--- src/rtl/ivs_ahb_pkg.sv ---
// Shared encodings for the IVS AHB-lite master: bus constants, response codes,
// FSM state type and the slave-window decode helper.
package ivs_ahb_pkg;

    localparam logic [1:0] HTRANS_IDLE     = 2'b00;
    localparam logic [1:0] HTRANS_NONSEQ   = 2'b10;

    localparam logic [2:0] HSIZE_WORD      = 3'b010;
    localparam logic [2:0] HBURST_SINGLE   = 3'b000;
    localparam logic [3:0] HPROT_DATA_PRIV = 4'b0011;

    localparam logic [1:0] RSP_OK      = 2'd0;
    localparam logic [1:0] RSP_HRESP   = 2'd1;
    localparam logic [1:0] RSP_DECODE  = 2'd2;
    localparam logic [1:0] RSP_TIMEOUT = 2'd3;

    typedef enum logic [1:0] {
        ST_IDLE,
        ST_ADDR,
        ST_DATA,
        ST_RESP
    } ahb_state_t;

    // A command misses when it falls outside the slave window or is not word aligned.
    function automatic logic decode_miss(input logic [31:0] addr,
                                         input logic [31:0] base,
                                         input logic [31:0] mask);
        return ((addr & mask) != base) || (addr[1:0] != 2'b00);
    endfunction

endpackage

--- src/rtl/ivs_ahb_mst.sv ---
// Single-outstanding AHB-lite master: one register command in, one AHB single
// transfer out, one response (read data + status) back.
module ivs_ahb_mst
    import ivs_ahb_pkg::*;
#(
    parameter logic [31:0] SLV_BASE    = 32'h0000_0000,
    parameter logic [31:0] SLV_MASK    = 32'hFFFF_F000,
    parameter int          TIMEOUT_CYC = 16
) (
    input  logic        hclk,
    input  logic        hrst,

    input  logic        cmd_valid,
    output logic        cmd_ready,
    input  logic        cmd_write,
    input  logic [31:0] cmd_addr,
    input  logic [31:0] cmd_wdata,

    output logic        rsp_valid,
    input  logic        rsp_ready,
    output logic [31:0] rsp_rdata,
    output logic [1:0]  rsp_err,

    output logic        hsel,
    output logic [1:0]  htrans,
    output logic        hwrite,
    output logic [31:0] haddr,
    output logic [31:0] hwdata,
    output logic [2:0]  hsize,
    output logic [2:0]  hburst,
    output logic [3:0]  hprot,
    output logic        hready,

    input  logic        hready_resp,
    input  logic [1:0]  hresp,
    input  logic [31:0] hrdata,

    output logic        busy
);

    localparam int              TO_W    = $clog2(TIMEOUT_CYC + 1);
    localparam logic [TO_W-1:0] TO_LAST = TO_W'(TIMEOUT_CYC - 1);

    ahb_state_t      state_reg;
    logic            write_reg;
    logic [31:0]     wdata_reg;
    logic [TO_W-1:0] to_cnt_reg;

    assign hsize  = HSIZE_WORD;
    assign hburst = HBURST_SINGLE;
    assign hprot  = HPROT_DATA_PRIV;
    // The slave's hready_in must see its own hready_out: there is no other master.
    assign hready = hready_resp;

    always_ff @(posedge hclk or posedge hrst) begin
        if (hrst) begin
            state_reg  <= ST_IDLE;
            write_reg  <= 1'b0;
            wdata_reg  <= 32'h0;
            to_cnt_reg <= '0;
            cmd_ready  <= 1'b1;
            rsp_valid  <= 1'b0;
            rsp_rdata  <= 32'h0;
            rsp_err    <= RSP_OK;
            hsel       <= 1'b0;
            htrans     <= HTRANS_IDLE;
            hwrite     <= 1'b0;
            haddr      <= 32'h0;
            hwdata     <= 32'h0;
            busy       <= 1'b0;
        end else begin
            case (state_reg)
                ST_IDLE: begin
                    if (cmd_valid) begin
                        cmd_ready <= 1'b0;
                        busy      <= 1'b1;
                        write_reg <= cmd_write;
                        wdata_reg <= cmd_wdata;
                        if (decode_miss(cmd_addr, SLV_BASE, SLV_MASK)) begin
                            state_reg <= ST_RESP;
                            rsp_valid <= 1'b1;
                            rsp_err   <= RSP_DECODE;
                            rsp_rdata <= 32'h0;
                        end else begin
                            state_reg <= ST_ADDR;
                            hsel      <= 1'b1;
                            htrans    <= HTRANS_NONSEQ;
                            haddr     <= cmd_addr;
                            hwrite    <= cmd_write;
                        end
                    end
                end

                ST_ADDR: begin
                    // A low hready here can only come from a misbehaving slave; hold the address phase.
                    if (hready_resp) begin
                        state_reg  <= ST_DATA;
                        hsel       <= 1'b0;
                        htrans     <= HTRANS_IDLE;
                        hwdata     <= wdata_reg;
                        to_cnt_reg <= '0;
                    end
                end

                ST_DATA: begin
                    if (hready_resp) begin
                        state_reg <= ST_RESP;
                        rsp_valid <= 1'b1;
                        if (hresp != 2'b00) begin
                            rsp_err   <= RSP_HRESP;
                            rsp_rdata <= 32'h0;
                        end else begin
                            rsp_err   <= RSP_OK;
                            rsp_rdata <= write_reg ? 32'h0 : hrdata;
                        end
                    end else if (to_cnt_reg == TO_LAST) begin
                        state_reg <= ST_RESP;
                        rsp_valid <= 1'b1;
                        rsp_err   <= RSP_TIMEOUT;
                        rsp_rdata <= 32'h0;
                    end else begin
                        to_cnt_reg <= to_cnt_reg + TO_W'(1);
                    end
                end

                ST_RESP: begin
                    if (rsp_ready) begin
                        state_reg <= ST_IDLE;
                        rsp_valid <= 1'b0;
                        cmd_ready <= 1'b1;
                        busy      <= 1'b0;
                    end
                end

                default: begin
                    state_reg <= ST_IDLE;
                    cmd_ready <= 1'b1;
                    rsp_valid <= 1'b0;
                    busy      <= 1'b0;
                end
            endcase
        end
    end

endmodule

--- config.mk ---
export PLATFORM = asap7
export DESIGN_NAME = ivs_ahb_mst
export DESIGN_NICKNAME = d
export VERILOG_FILES = /design/src/rtl/ivs_ahb_pkg.sv /design/src/rtl/ivs_ahb_mst.sv
export SDC_FILE = /design/constraint.sdc
export NUM_CORES = 1
export LEC_CHECK = 0
export BUFFER_PORTS_ARGS = -buffer_cell BUFx2_ASAP7_75t_R
export CAP_MARGIN = 20
export CORE_UTILIZATION = 54
export CORNER = BC
export CTS_BUF_LIST = BUFx8_ASAP7_75t_R
export DETAILED_ROUTE_END_ITERATION = 8
export GPL_TIMING_DRIVEN = 1
export PLACE_DENSITY = 0.89
export SKIP_LAST_GASP = 1
export SYNTH_ARGS = -nofsm -noshare
export SYNTH_HDL_FRONTEND = slang
export SYNTH_SLANG_ARGS = --single-unit
--- constraint.sdc ---
# times in ps, capacitances in fF
create_clock -name hclk -period 600 [get_ports hclk]
set_input_delay 90 -clock hclk [delete_from_list [all_inputs] [get_ports hclk]]
set_output_delay 90 -clock hclk [all_outputs]
set_load 3 [all_outputs]
==> flow_summary.yaml, run 1 <==
route:
  routed-via-count: 6151
  detailroute.wirelength.m4_um: 169
  topRoutingLayerUsed: "M5"
  m3RoutedLength_um: 837
  drt_first_pass_iters: 4
  wirelength_m2_um: 606
  antenna_violating_nets_post_route: 0
  avgRoutedWirePerCell_um: 1.76
  drcViolationCount: 0
  avgViaCountPerCell: 6.05
  finalWirelength_mm: 1.79
  detail_route.iter0.violations: 258
critical_path:
  setup.worst_path.start_class: "input port"
  timing.critical_path.fanout_max: 26
  crit_family: "simple AND/OR/NAND/NOR gates"
  reg2reg_setup_slack_ps: 305
  timing.critical_path.cells: "BUFx2, OR4x1, OR5x1, OR5x1, BUFx12, NAND2x1, OA21x2"
  crit_path_end_kind: "flip-flop"
  worstPathBufferInverterCount: 2
  critical-path-slowest-cell: "OR5x1"
  timing.critical_path.required_ps: 631
  timing_worst_setup_path_type: "in2reg"
  timing.critical_path.arrival_ps: 338
  slowest_delay_ps: 86
  critical-path-top-cell-by-count: "OR5x1"
clocking:
  cts_repair_resize_count: 0
  cts_buffer_depth: 2
  numCtsBuffers: 17
  worst_skew_pair.late_latency_ps: 46
  tritoncts: "done"
  htree_levels: 4
  cts_post_setup_buffers_inserted: 0
  clk_pin_slew_ps: 12
  clock_sink_count: 143
  cts_hold_buf: 0
  clock-root-buffer: "BUFx8"
worst_hold_path:
  worstHoldPathType: "reg2reg"
floorplanning:
  die_y_um: 14.9
  dieArea_um2: 222
  floorplan.die.width_um: 14.9
  initial_core_util_pct: 55.1
  number_of_core_rows: 47
  pin_count: 220
  coreArea_um2: 163
synthesis:
  syn_area_um2: 89.8
  netlist_cell_types: 28
  yosysSeqAreaShare_pct: 60.3
  netlist.area_leader.share_pct: 60.3
  yosys_register_bits: 143
  yosysWarnings: 1
  synthTopCellsByArea: "DFFASRHQNx1, OA21x2, NAND2x1"
  post-synth-top-area-cell: "DFFASRHQNx1"
  syn_avg_cell_area_um2: 0.158
  postSynthCellCount: 569
finish:
  layoutNonFillerInstCount: 1016
  layout.filler_cells: 861
  num_antenna_cells: 0
  area_growth_syn_to_layout_pct: 28.7
  final_layout_size_suffix_gt1_share_pct: 38.6
  fin_nets: 1013
sta:
  max-slew-margin-rel_pct: 20.5
  drv_slew: 0
  timing_worst_slew_pin_value_ps: 255
  finalSetupTns_ps: 0
  setup_viol: 0
  final_hold_viol_count: 0
  unrepaired_setup_endpoints_after_global_routing: "false"
  min_period_over_period_pct: 51.1
  worst_skew_ps: 2.72
  clock.fmax_mhz: 3260
  final_period_minus_worst_setup_slack_ps: 307
  fin_hold_ws_ps: 38.7
power:
  peakVddDrop_mv: 2.92
  p_leak_nw: 55.4
  power_density_mw_per_mm2: 10600
  power.total_mw: 1.23
placed_design:
  portBuffers: 208
  finalWeightedCongestion: 0.569
  dp.cells: 984
  detailed_place_hpwl_mm: 1.36
status:
  outcome: "finished, final reports clean"
global_routing:
  globalRouteOverflowTotal: 0
  grtUsageTotal_pct: 10.0
  wire_length_of_the_first_global_routing_pass_mm: 2.86
  grt_max_degree: 71
  grt_pass1_vias: 5886
flow_run:
  max_cap_violations: 0
-- metrics by stage --
| stage | util [%] | setup WS [ps] | instance area (µm²) |
|---|---|---|---|
| global route | 70.9 | 289 | 116 |
| floorplan | - | 138 | 96.5 |
| CTS | 70.9 | 299 | 116 |
| detailed placement | 68.4 | 251 | 111 |
| finish | 70.9 | 293 | 116 |
| global placement | 68.0 | 237 | 111 |
-- per-layer routing --
metal | track usage [%] | up-vias
M6 | 0 | 0
M4 | 3.68 | 145
M7 | 0 | -
M3 | 19.0 | 423
M5 | 6.22 | 0
M1 | - | 2296
M2 | 20.9 | 3287
-- cell type report --
cell class	count	area, µm²	area share, %
Timing Repair Buffer	211	15.8	13.7
Multi-Input combinational cell	270	27.1	23.4
Tap cell	94	2.74	2.37
Clock inverter	15	1.18	1.02
Tie cell	154	6.74	5.83
Sequential cell	143	54.2	46.9
Clock buffer	17	2.97	2.57
Inverter	112	4.93	4.26
-- cells by family after synthesis --
group	Yosys count	share of synthesized area, %
compound gates	128	15.8
buf+inv	154	9.45
flops	143	60.3
other cells	2	0.0974
simple gates	142	14.3
-- worst paths after layout --
check | startpoint | to | depth (start not counted)
min in group asynchronous | hrst | rsp_rdata[5] | 2
worst max register to register | state_reg[1] | rsp_valid | 5
worst min-delay path | busy | busy | 1
max in group asynchronous | hrst | hwdata[29] | 3
worst max-delay path | cmd_addr[29] | haddr[6] | 7
worst min register to register | busy | busy | 1
-- cells in the mapped netlist --
library cell / number
AND2x2: 26
AND3x1: 6
AND4x1: 2
AO21x1: 5
AO22x1: 29
AO22x2: 3
AO32x1: 1
AOI21x1: 3
AOI22x1: 1
BUFx12f: 1
BUFx2: 34
BUFx3: 3
BUFx6f: 4
DFFASRHQNx1: 143
INVx1: 112
NAND2x1: 81
NAND2x2: 1
NOR2x1: 3
NOR3x1: 2
OA211x2: 1
OA21x2: 78
OAI21x1: 7
OR2x2: 3
OR3x1: 6
OR4x1: 10
OR5x1: 2
TIEHIx1: 1
TIELOx1: 1
-- layout by cell type, fill, tap and decap left out, drive strengths merged --
| cell type | n |
|---|---|
| TIEHI | 146 |
| OR3 | 6 |
| OR4 | 10 |
| AOI21 | 3 |
| AOI22 | 1 |
| DFFASRHQN | 143 |
| OAI21 | 7 |
| AO32 | 1 |
| NOR3 | 2 |
| OA211 | 1 |
| INV | 127 |
| AND4 | 2 |
| AO21 | 5 |
| OA21 | 78 |
| NAND2 | 82 |
| TIELO | 8 |
| BUF | 228 |
| OR2 | 3 |
| AND3 | 6 |
| AND2 | 26 |
| OR5 | 2 |
| AO22 | 32 |
| NOR2 | 3 |
-- power breakdown --
group          internal (mW)  leakage [nW]  total [mW]  switching (mW)
clock network          0.140          3.42       0.283           0.142
logic                  0.209          35.6       0.437           0.227
registers              0.445          16.4       0.511          0.0665
total                  0.794          55.4        1.23           0.436
No activity file was read; power rests on OpenSTA's default activity.
==> run 2: changes to the inputs <==
Clock period 600 ps to 305 ps, I/O delays scaled along.
==> flow_summary.yaml, run 2 (synthesis gave the netlist of run 1 again) <==
floorplanning:
  floorplan.die.width_um: 14.9
  number_of_core_rows: 47
  pin_count: 220
  coreArea_um2: 163
  die_y_um: 14.9
  initial_core_util_pct: 55.1
  dieArea_um2: 222
sta:
  unrepaired_setup_endpoints_after_global_routing: "false"
  min_period_over_period_pct: 79.4
  final_hold_viol_count: 0
  clock.fmax_mhz: 4130
  worst_skew_ps: 3.15
  final_period_minus_worst_setup_slack_ps: 242
  finalSetupTns_ps: 0
  setup_viol: 0
  timing_worst_slew_pin_value_ps: 130
  drv_slew: 0
  max-slew-margin-rel_pct: 59.3
finish:
  layout.filler_cells: 831
  mostFrequentLayoutCell: "BUFx2"
  num_antenna_cells: 0
  seq_area_um2: 54.2
  layout.cells.most_common_list: "BUFx2, TIEHIx1, DFFASRHQNx1"
  final_layout_size_suffix_gt1_share_pct: 39.1
  multi_input_area_um2: 27.1
  fin_nets: 1022
  area_growth_syn_to_layout_pct: 29.4
  layoutNonFillerInstCount: 1025
critical_path:
  timing.critical_path.required_ps: 336
  worstReg2RegStart: "state_reg[1]"
  critical-path-slowest-cell: "DFFASRHQNx1"
  timing.critical_path.arrival_ps: 273
  crit_path_end_kind: "flip-flop"
  reg2reg_setup_slack_ps: 63
  timing_worst_setup_path_type: "reg2reg"
  crit_family: "simple AND/OR/NAND/NOR gates"
  setup.worst_path.start_class: "flip-flop"
  slowest_delay_ps: 67
  reg_to_reg_critical_path_endpoint: "rsp_rdata[2]"
  timing.critical_path.cells: "INVx1, AND2x2, AND3x1, AO22x1"
  register_to_register_path_depth: 4
  worstPathBufferInverterCount: 1
  timing.critical_path.fanout_max: 32
global_routing:
  wire_length_of_the_first_global_routing_pass_mm: 2.86
  groute.layer.m3.usage_pct: 19.9
  grt_pass1_vias: 5989
  grt_max_degree: 46
  grtUsageTotal_pct: 9.98
  grtUsagem4_pct: 3.98
  globalRouteOverflowTotal: 0
  grt_use_m2_pct: 20.1
  busiest_layer: "M2"
clocking:
  worst_skew_pair.late_latency_ps: 47
  cts_hold_buf: 0
  clock-root-buffer: "BUFx8"
  numCtsBuffers: 17
  clock_sink_count: 143
  cts_post_setup_buffers_inserted: 0
  htree_levels: 4
  cts_repair_resize_count: 0
  tritoncts: "done"
  clk_pin_slew_ps: 14
  cts_buffer_depth: 2
route:
  avgRoutedWirePerCell_um: 1.73
  routed-via-count: 6225
  drcViolationCount: 0
  avgViaCountPerCell: 6.07
  detail_route.iter0.violations: 151
  antenna_violating_nets_post_route: 0
  finalWirelength_mm: 1.78
  drt_first_pass_iters: 4
power:
  power_density_mw_per_mm2: 20800
  p_leak_nw: 55.9
  power.total_mw: 2.42
  peakVddDrop_mv: 5.65
worst_hold_path:
  worstHoldPathType: "in2reg"
  hold_start: "hrdata[31]"
  timing.hold.worst_endpoint: "rsp_rdata[31]"
  min_path_cells: 2
placed_design:
  finalWeightedCongestion: 0.557
  portBuffers: 208
  detailed_place_hpwl_mm: 1.41
  dp.cells: 993
flow_run:
  max_cap_violations: 0
status:
  outcome: "finished, final reports clean"
## run 2: cell count changes in the layout (fill, tap and decap cells not counted)
cell and change:
INVx4 -6, BUFx8 +2, INVx1 +1, BUFx16f -1, BUFx12 -1, INVx3 +3
BUFx6f +3, INVx5 -1, INVx2 +1, BUFx3 +8
## run 2: worst register-to-register path, stage by stage (launching register included)
cell and delay (ps):
DFFASRHQNx1 67, INVx1 34, AND2x2 24, AND3x1 66, AO22x1 36
## run 2: report_power, final
group	internal [mW]	switching, mW
sequential	0.875	0.131
combinational	0.407	0.447
clock	0.297	0.263
total	1.58	0.841
## run 2: worst max-delay path by stage
stage / startpoint / to / depth (start not counted)
2_1_floorplan: hrst / cmd_ready / 1
6_report: state_reg[1] / rsp_rdata[2] / 4
5_1_grt: state_reg[1] / rsp_rdata[2] / 4
3_3_place_gp: cmd_addr[29] / rsp_rdata[31] / 6
4_1_cts: state_reg[1] / rsp_rdata[2] / 4
3_5_place_dp: cmd_addr[29] / haddr[5] / 7
## run 2: layer usage
| layer | share of wire [%] | wire length [µm] |
|---|---|---|
| M6 | 0 | 0 |
| M4 | 11 | 194 |
| M7 | 0 | 0 |
| M2 | 32 | 572 |
| M3 | 49 | 866 |
| M5 | 7.9 | 141 |
## run 2: cell type report
class	instances	share of cell area [%]
repair buffers	220	14.1
inverters	112	4.24
multi-input cells	270	23.3
clock buffers	19	2.86
clock inverters	13	0.752
flip-flops and latches	143	46.6
well taps	94	2.36
tie cells	154	5.79
## run 2: stage by stage
| stage | hold WS [ps] | setup slack [ps] | utilization, % | area [µm²] |
|---|---|---|---|---|
| floorplan | 37.1 | 70.7 | - | 96.5 |
| finish | 8.91 | 63.0 | 71.3 | 116 |
| detailed placement | 38.6 | 55.8 | 68.7 | 112 |
| global route | 6.69 | 57.8 | 71.3 | 116 |
| CTS | 8.30 | 71.1 | 71.3 | 116 |
| global placement | 38.2 | 56.6 | 68.7 | 112 |
==> run 3: changes to the inputs <==
Clock period 305 ps to 230 ps, I/O delays scaled along.
==> flow_summary.yaml, run 3 (synthesis gave the netlist of run 1 again) <==
floorplanning:
  floorplan.die.width_um: 14.9
  pin_count: 220
  die_y_um: 14.9
  initial_core_util_pct: 55.1
  number_of_core_rows: 47
  coreArea_um2: 163
  dieArea_um2: 222
placed_design:
  dp.cells: 1000
  dp_worst_setup_slack_ps: 4.56
  post_dp_cell_area_um2: 113
  portBuffers: 208
  detailed_place_hpwl_mm: 1.42
  finalWeightedCongestion: 0.566
critical_path:
  critical-path-slowest-cell: "DFFASRHQNx1"
  reg2reg_setup_slack_ps: 14
  slowest_delay_ps: 63
  register_to_register_path_depth: 4
  timing.critical_path.fanout_max: 25
  timing.critical_path.cells: "INVx1, AND3x2, BUFx6f, OA21x2"
  worstReg2RegStart: "state_reg[0]"
  timing.critical_path.required_ps: 262
  worstPathBufferInverterCount: 2
  crit_family: "flip-flops"
  crit_start: "state_reg[0]"
  timing_worst_setup_path_type: "reg2reg"
  cp_num_cells: 4
  reg_to_reg_critical_path_endpoint: "hwdata[10]"
  setup.worst_path.start_class: "flip-flop"
  crit_end: "hwdata[10]"
  timing.critical_path.arrival_ps: 247
  crit_path_end_kind: "flip-flop"
clocking:
  cts_post_setup_buffers_inserted: 0
  clk_pin_slew_ps: 12
  tritoncts: "done"
  clock_sink_count: 143
  cts_hold_buf: 32
  cts_buffer_depth: 2
  htree_levels: 4
  worst_skew_pair.late_latency_ps: 47
  cts_repair_resize_count: 0
  clock-root-buffer: "BUFx8"
  numCtsBuffers: 17
route:
  avgRoutedWirePerCell_um: 1.77
  finalWirelength_mm: 1.92
  drt_first_pass_iters: 3
  detail_route.iter0.violations: 191
  avgViaCountPerCell: 5.90
  antenna_violating_nets_post_route: 0
  drcViolationCount: 0
  routed-via-count: 6397
finish:
  area_growth_syn_to_layout_pct: 34.8
  num_antenna_cells: 0
  seq_area_um2: 54.2
  fin_nets: 1082
  layout.filler_cells: 784
  final_design_area_no_fill_um2: 121
  multi_input_area_um2: 27.1
  mostFrequentLayoutCell: "BUFx2"
  final_layout_size_suffix_gt1_share_pct: 42.8
  layout.cells.most_common_list: "BUFx2, TIEHIx1, DFFASRHQNx1"
  layoutNonFillerInstCount: 1084
global_routing:
  grt_max_degree: 48
  wire_length_of_the_first_global_routing_pass_mm: 3.06
  grtUsageTotal_pct: 10.7
  grt_pass1_vias: 6281
  globalRouteOverflowTotal: 0
sta:
  max-slew-margin-rel_pct: 58.9
  final_period_minus_worst_setup_slack_ps: 216
  final_hold_viol_count: 1
  unrepaired_setup_endpoints_after_global_routing: "false"
  setup_viol: 0
  min_period_over_period_pct: 93.8
  timing_worst_slew_pin_value_ps: 131
  fin_hold_ws_ps: -0.0811
  finalWorstSetupSlack_ps: 14.3
  clock.fmax_mhz: 4640
  drv_slew: 0
  finalSetupTns_ps: 0
  worst_skew_ps: 2.93
power:
  power_density_mw_per_mm2: 27100
  p_leak_nw: 59.4
  peakVddDrop_mv: 8.16
  power.total_mw: 3.28
worst_hold_path:
  worstHoldPathType: "in2async"
status:
  failed_checks: "hold timing"
  outcome: "complete, but fails checks"
flow_run:
  max_cap_violations: 0
-- run 3: cell count changes in the layout (fill, tap and decap cells not counted) --
cell,delta
BUFx6f,+5
BUFx3,+2
INVx2,-2
INVx4,+1
BUFx8,+1
BUFx2,+53
INVx1,-1
-- run 3: worst reg2reg max path, stage by stage, from the launching register on --
cell and delay, ps:
DFFASRHQNx1 63, INVx1 36, AND3x2 43, BUFx6f 29, OA21x2 31
-- run 3: worst min path at each step --
stage | from | to
6_report | hrst | rsp_rdata[13]
5_1_grt | cmd_wdata[19] | wdata_reg[19]
4_1_cts | cmd_wdata[4] | wdata_reg[4]
3_5_place_dp | busy | busy
3_3_place_gp | busy | busy
2_1_floorplan | hready_resp | rsp_err[1]
-- run 3: per-layer routing --
metal | vias to the layer above | global-route usage, % | routed length, µm
M4 | 147 | 3.91 | 192
M1 | 2433 | - | -
M2 | 3361 | 22.3 | 626
M7 | - | 0 | 0
M6 | 0 | 0 | 0
M5 | 0 | 5.03 | 136
M3 | 456 | 21.4 | 967
-- run 3: layout make-up --
type,instances,area share (%)
clock buffers,20,2.89
clock inverters,11,0.662
inverters,112,4.07
multi-input cells,270,22.3
flip-flops and latches,143,44.8
well taps,94,2.26
tie cells,154,5.56
repair buffers,280,17.5
-- run 3: power breakdown --
part / leakage [nW] / switching [mW] / internal [mW] / total [mW]
combinational: 39.4 / 0.627 / 0.579 / 1.21
sequential: 16.4 / 0.157 / 1.16 / 1.32
clock: 3.58 / 0.347 / 0.413 / 0.760
total: 59.4 / 1.13 / 2.15 / 3.28
-- run 3: per-stage QoR --
step | hold WS [ps] | util [%]
finish | -0.0811 | 74.3
global route | 0.0297 | 74.3
CTS | 0.0230 | 73.3
detailed placement | 38.5 | 69.3
global placement | 38.1 | 69.3
floorplan | 30.0 | -
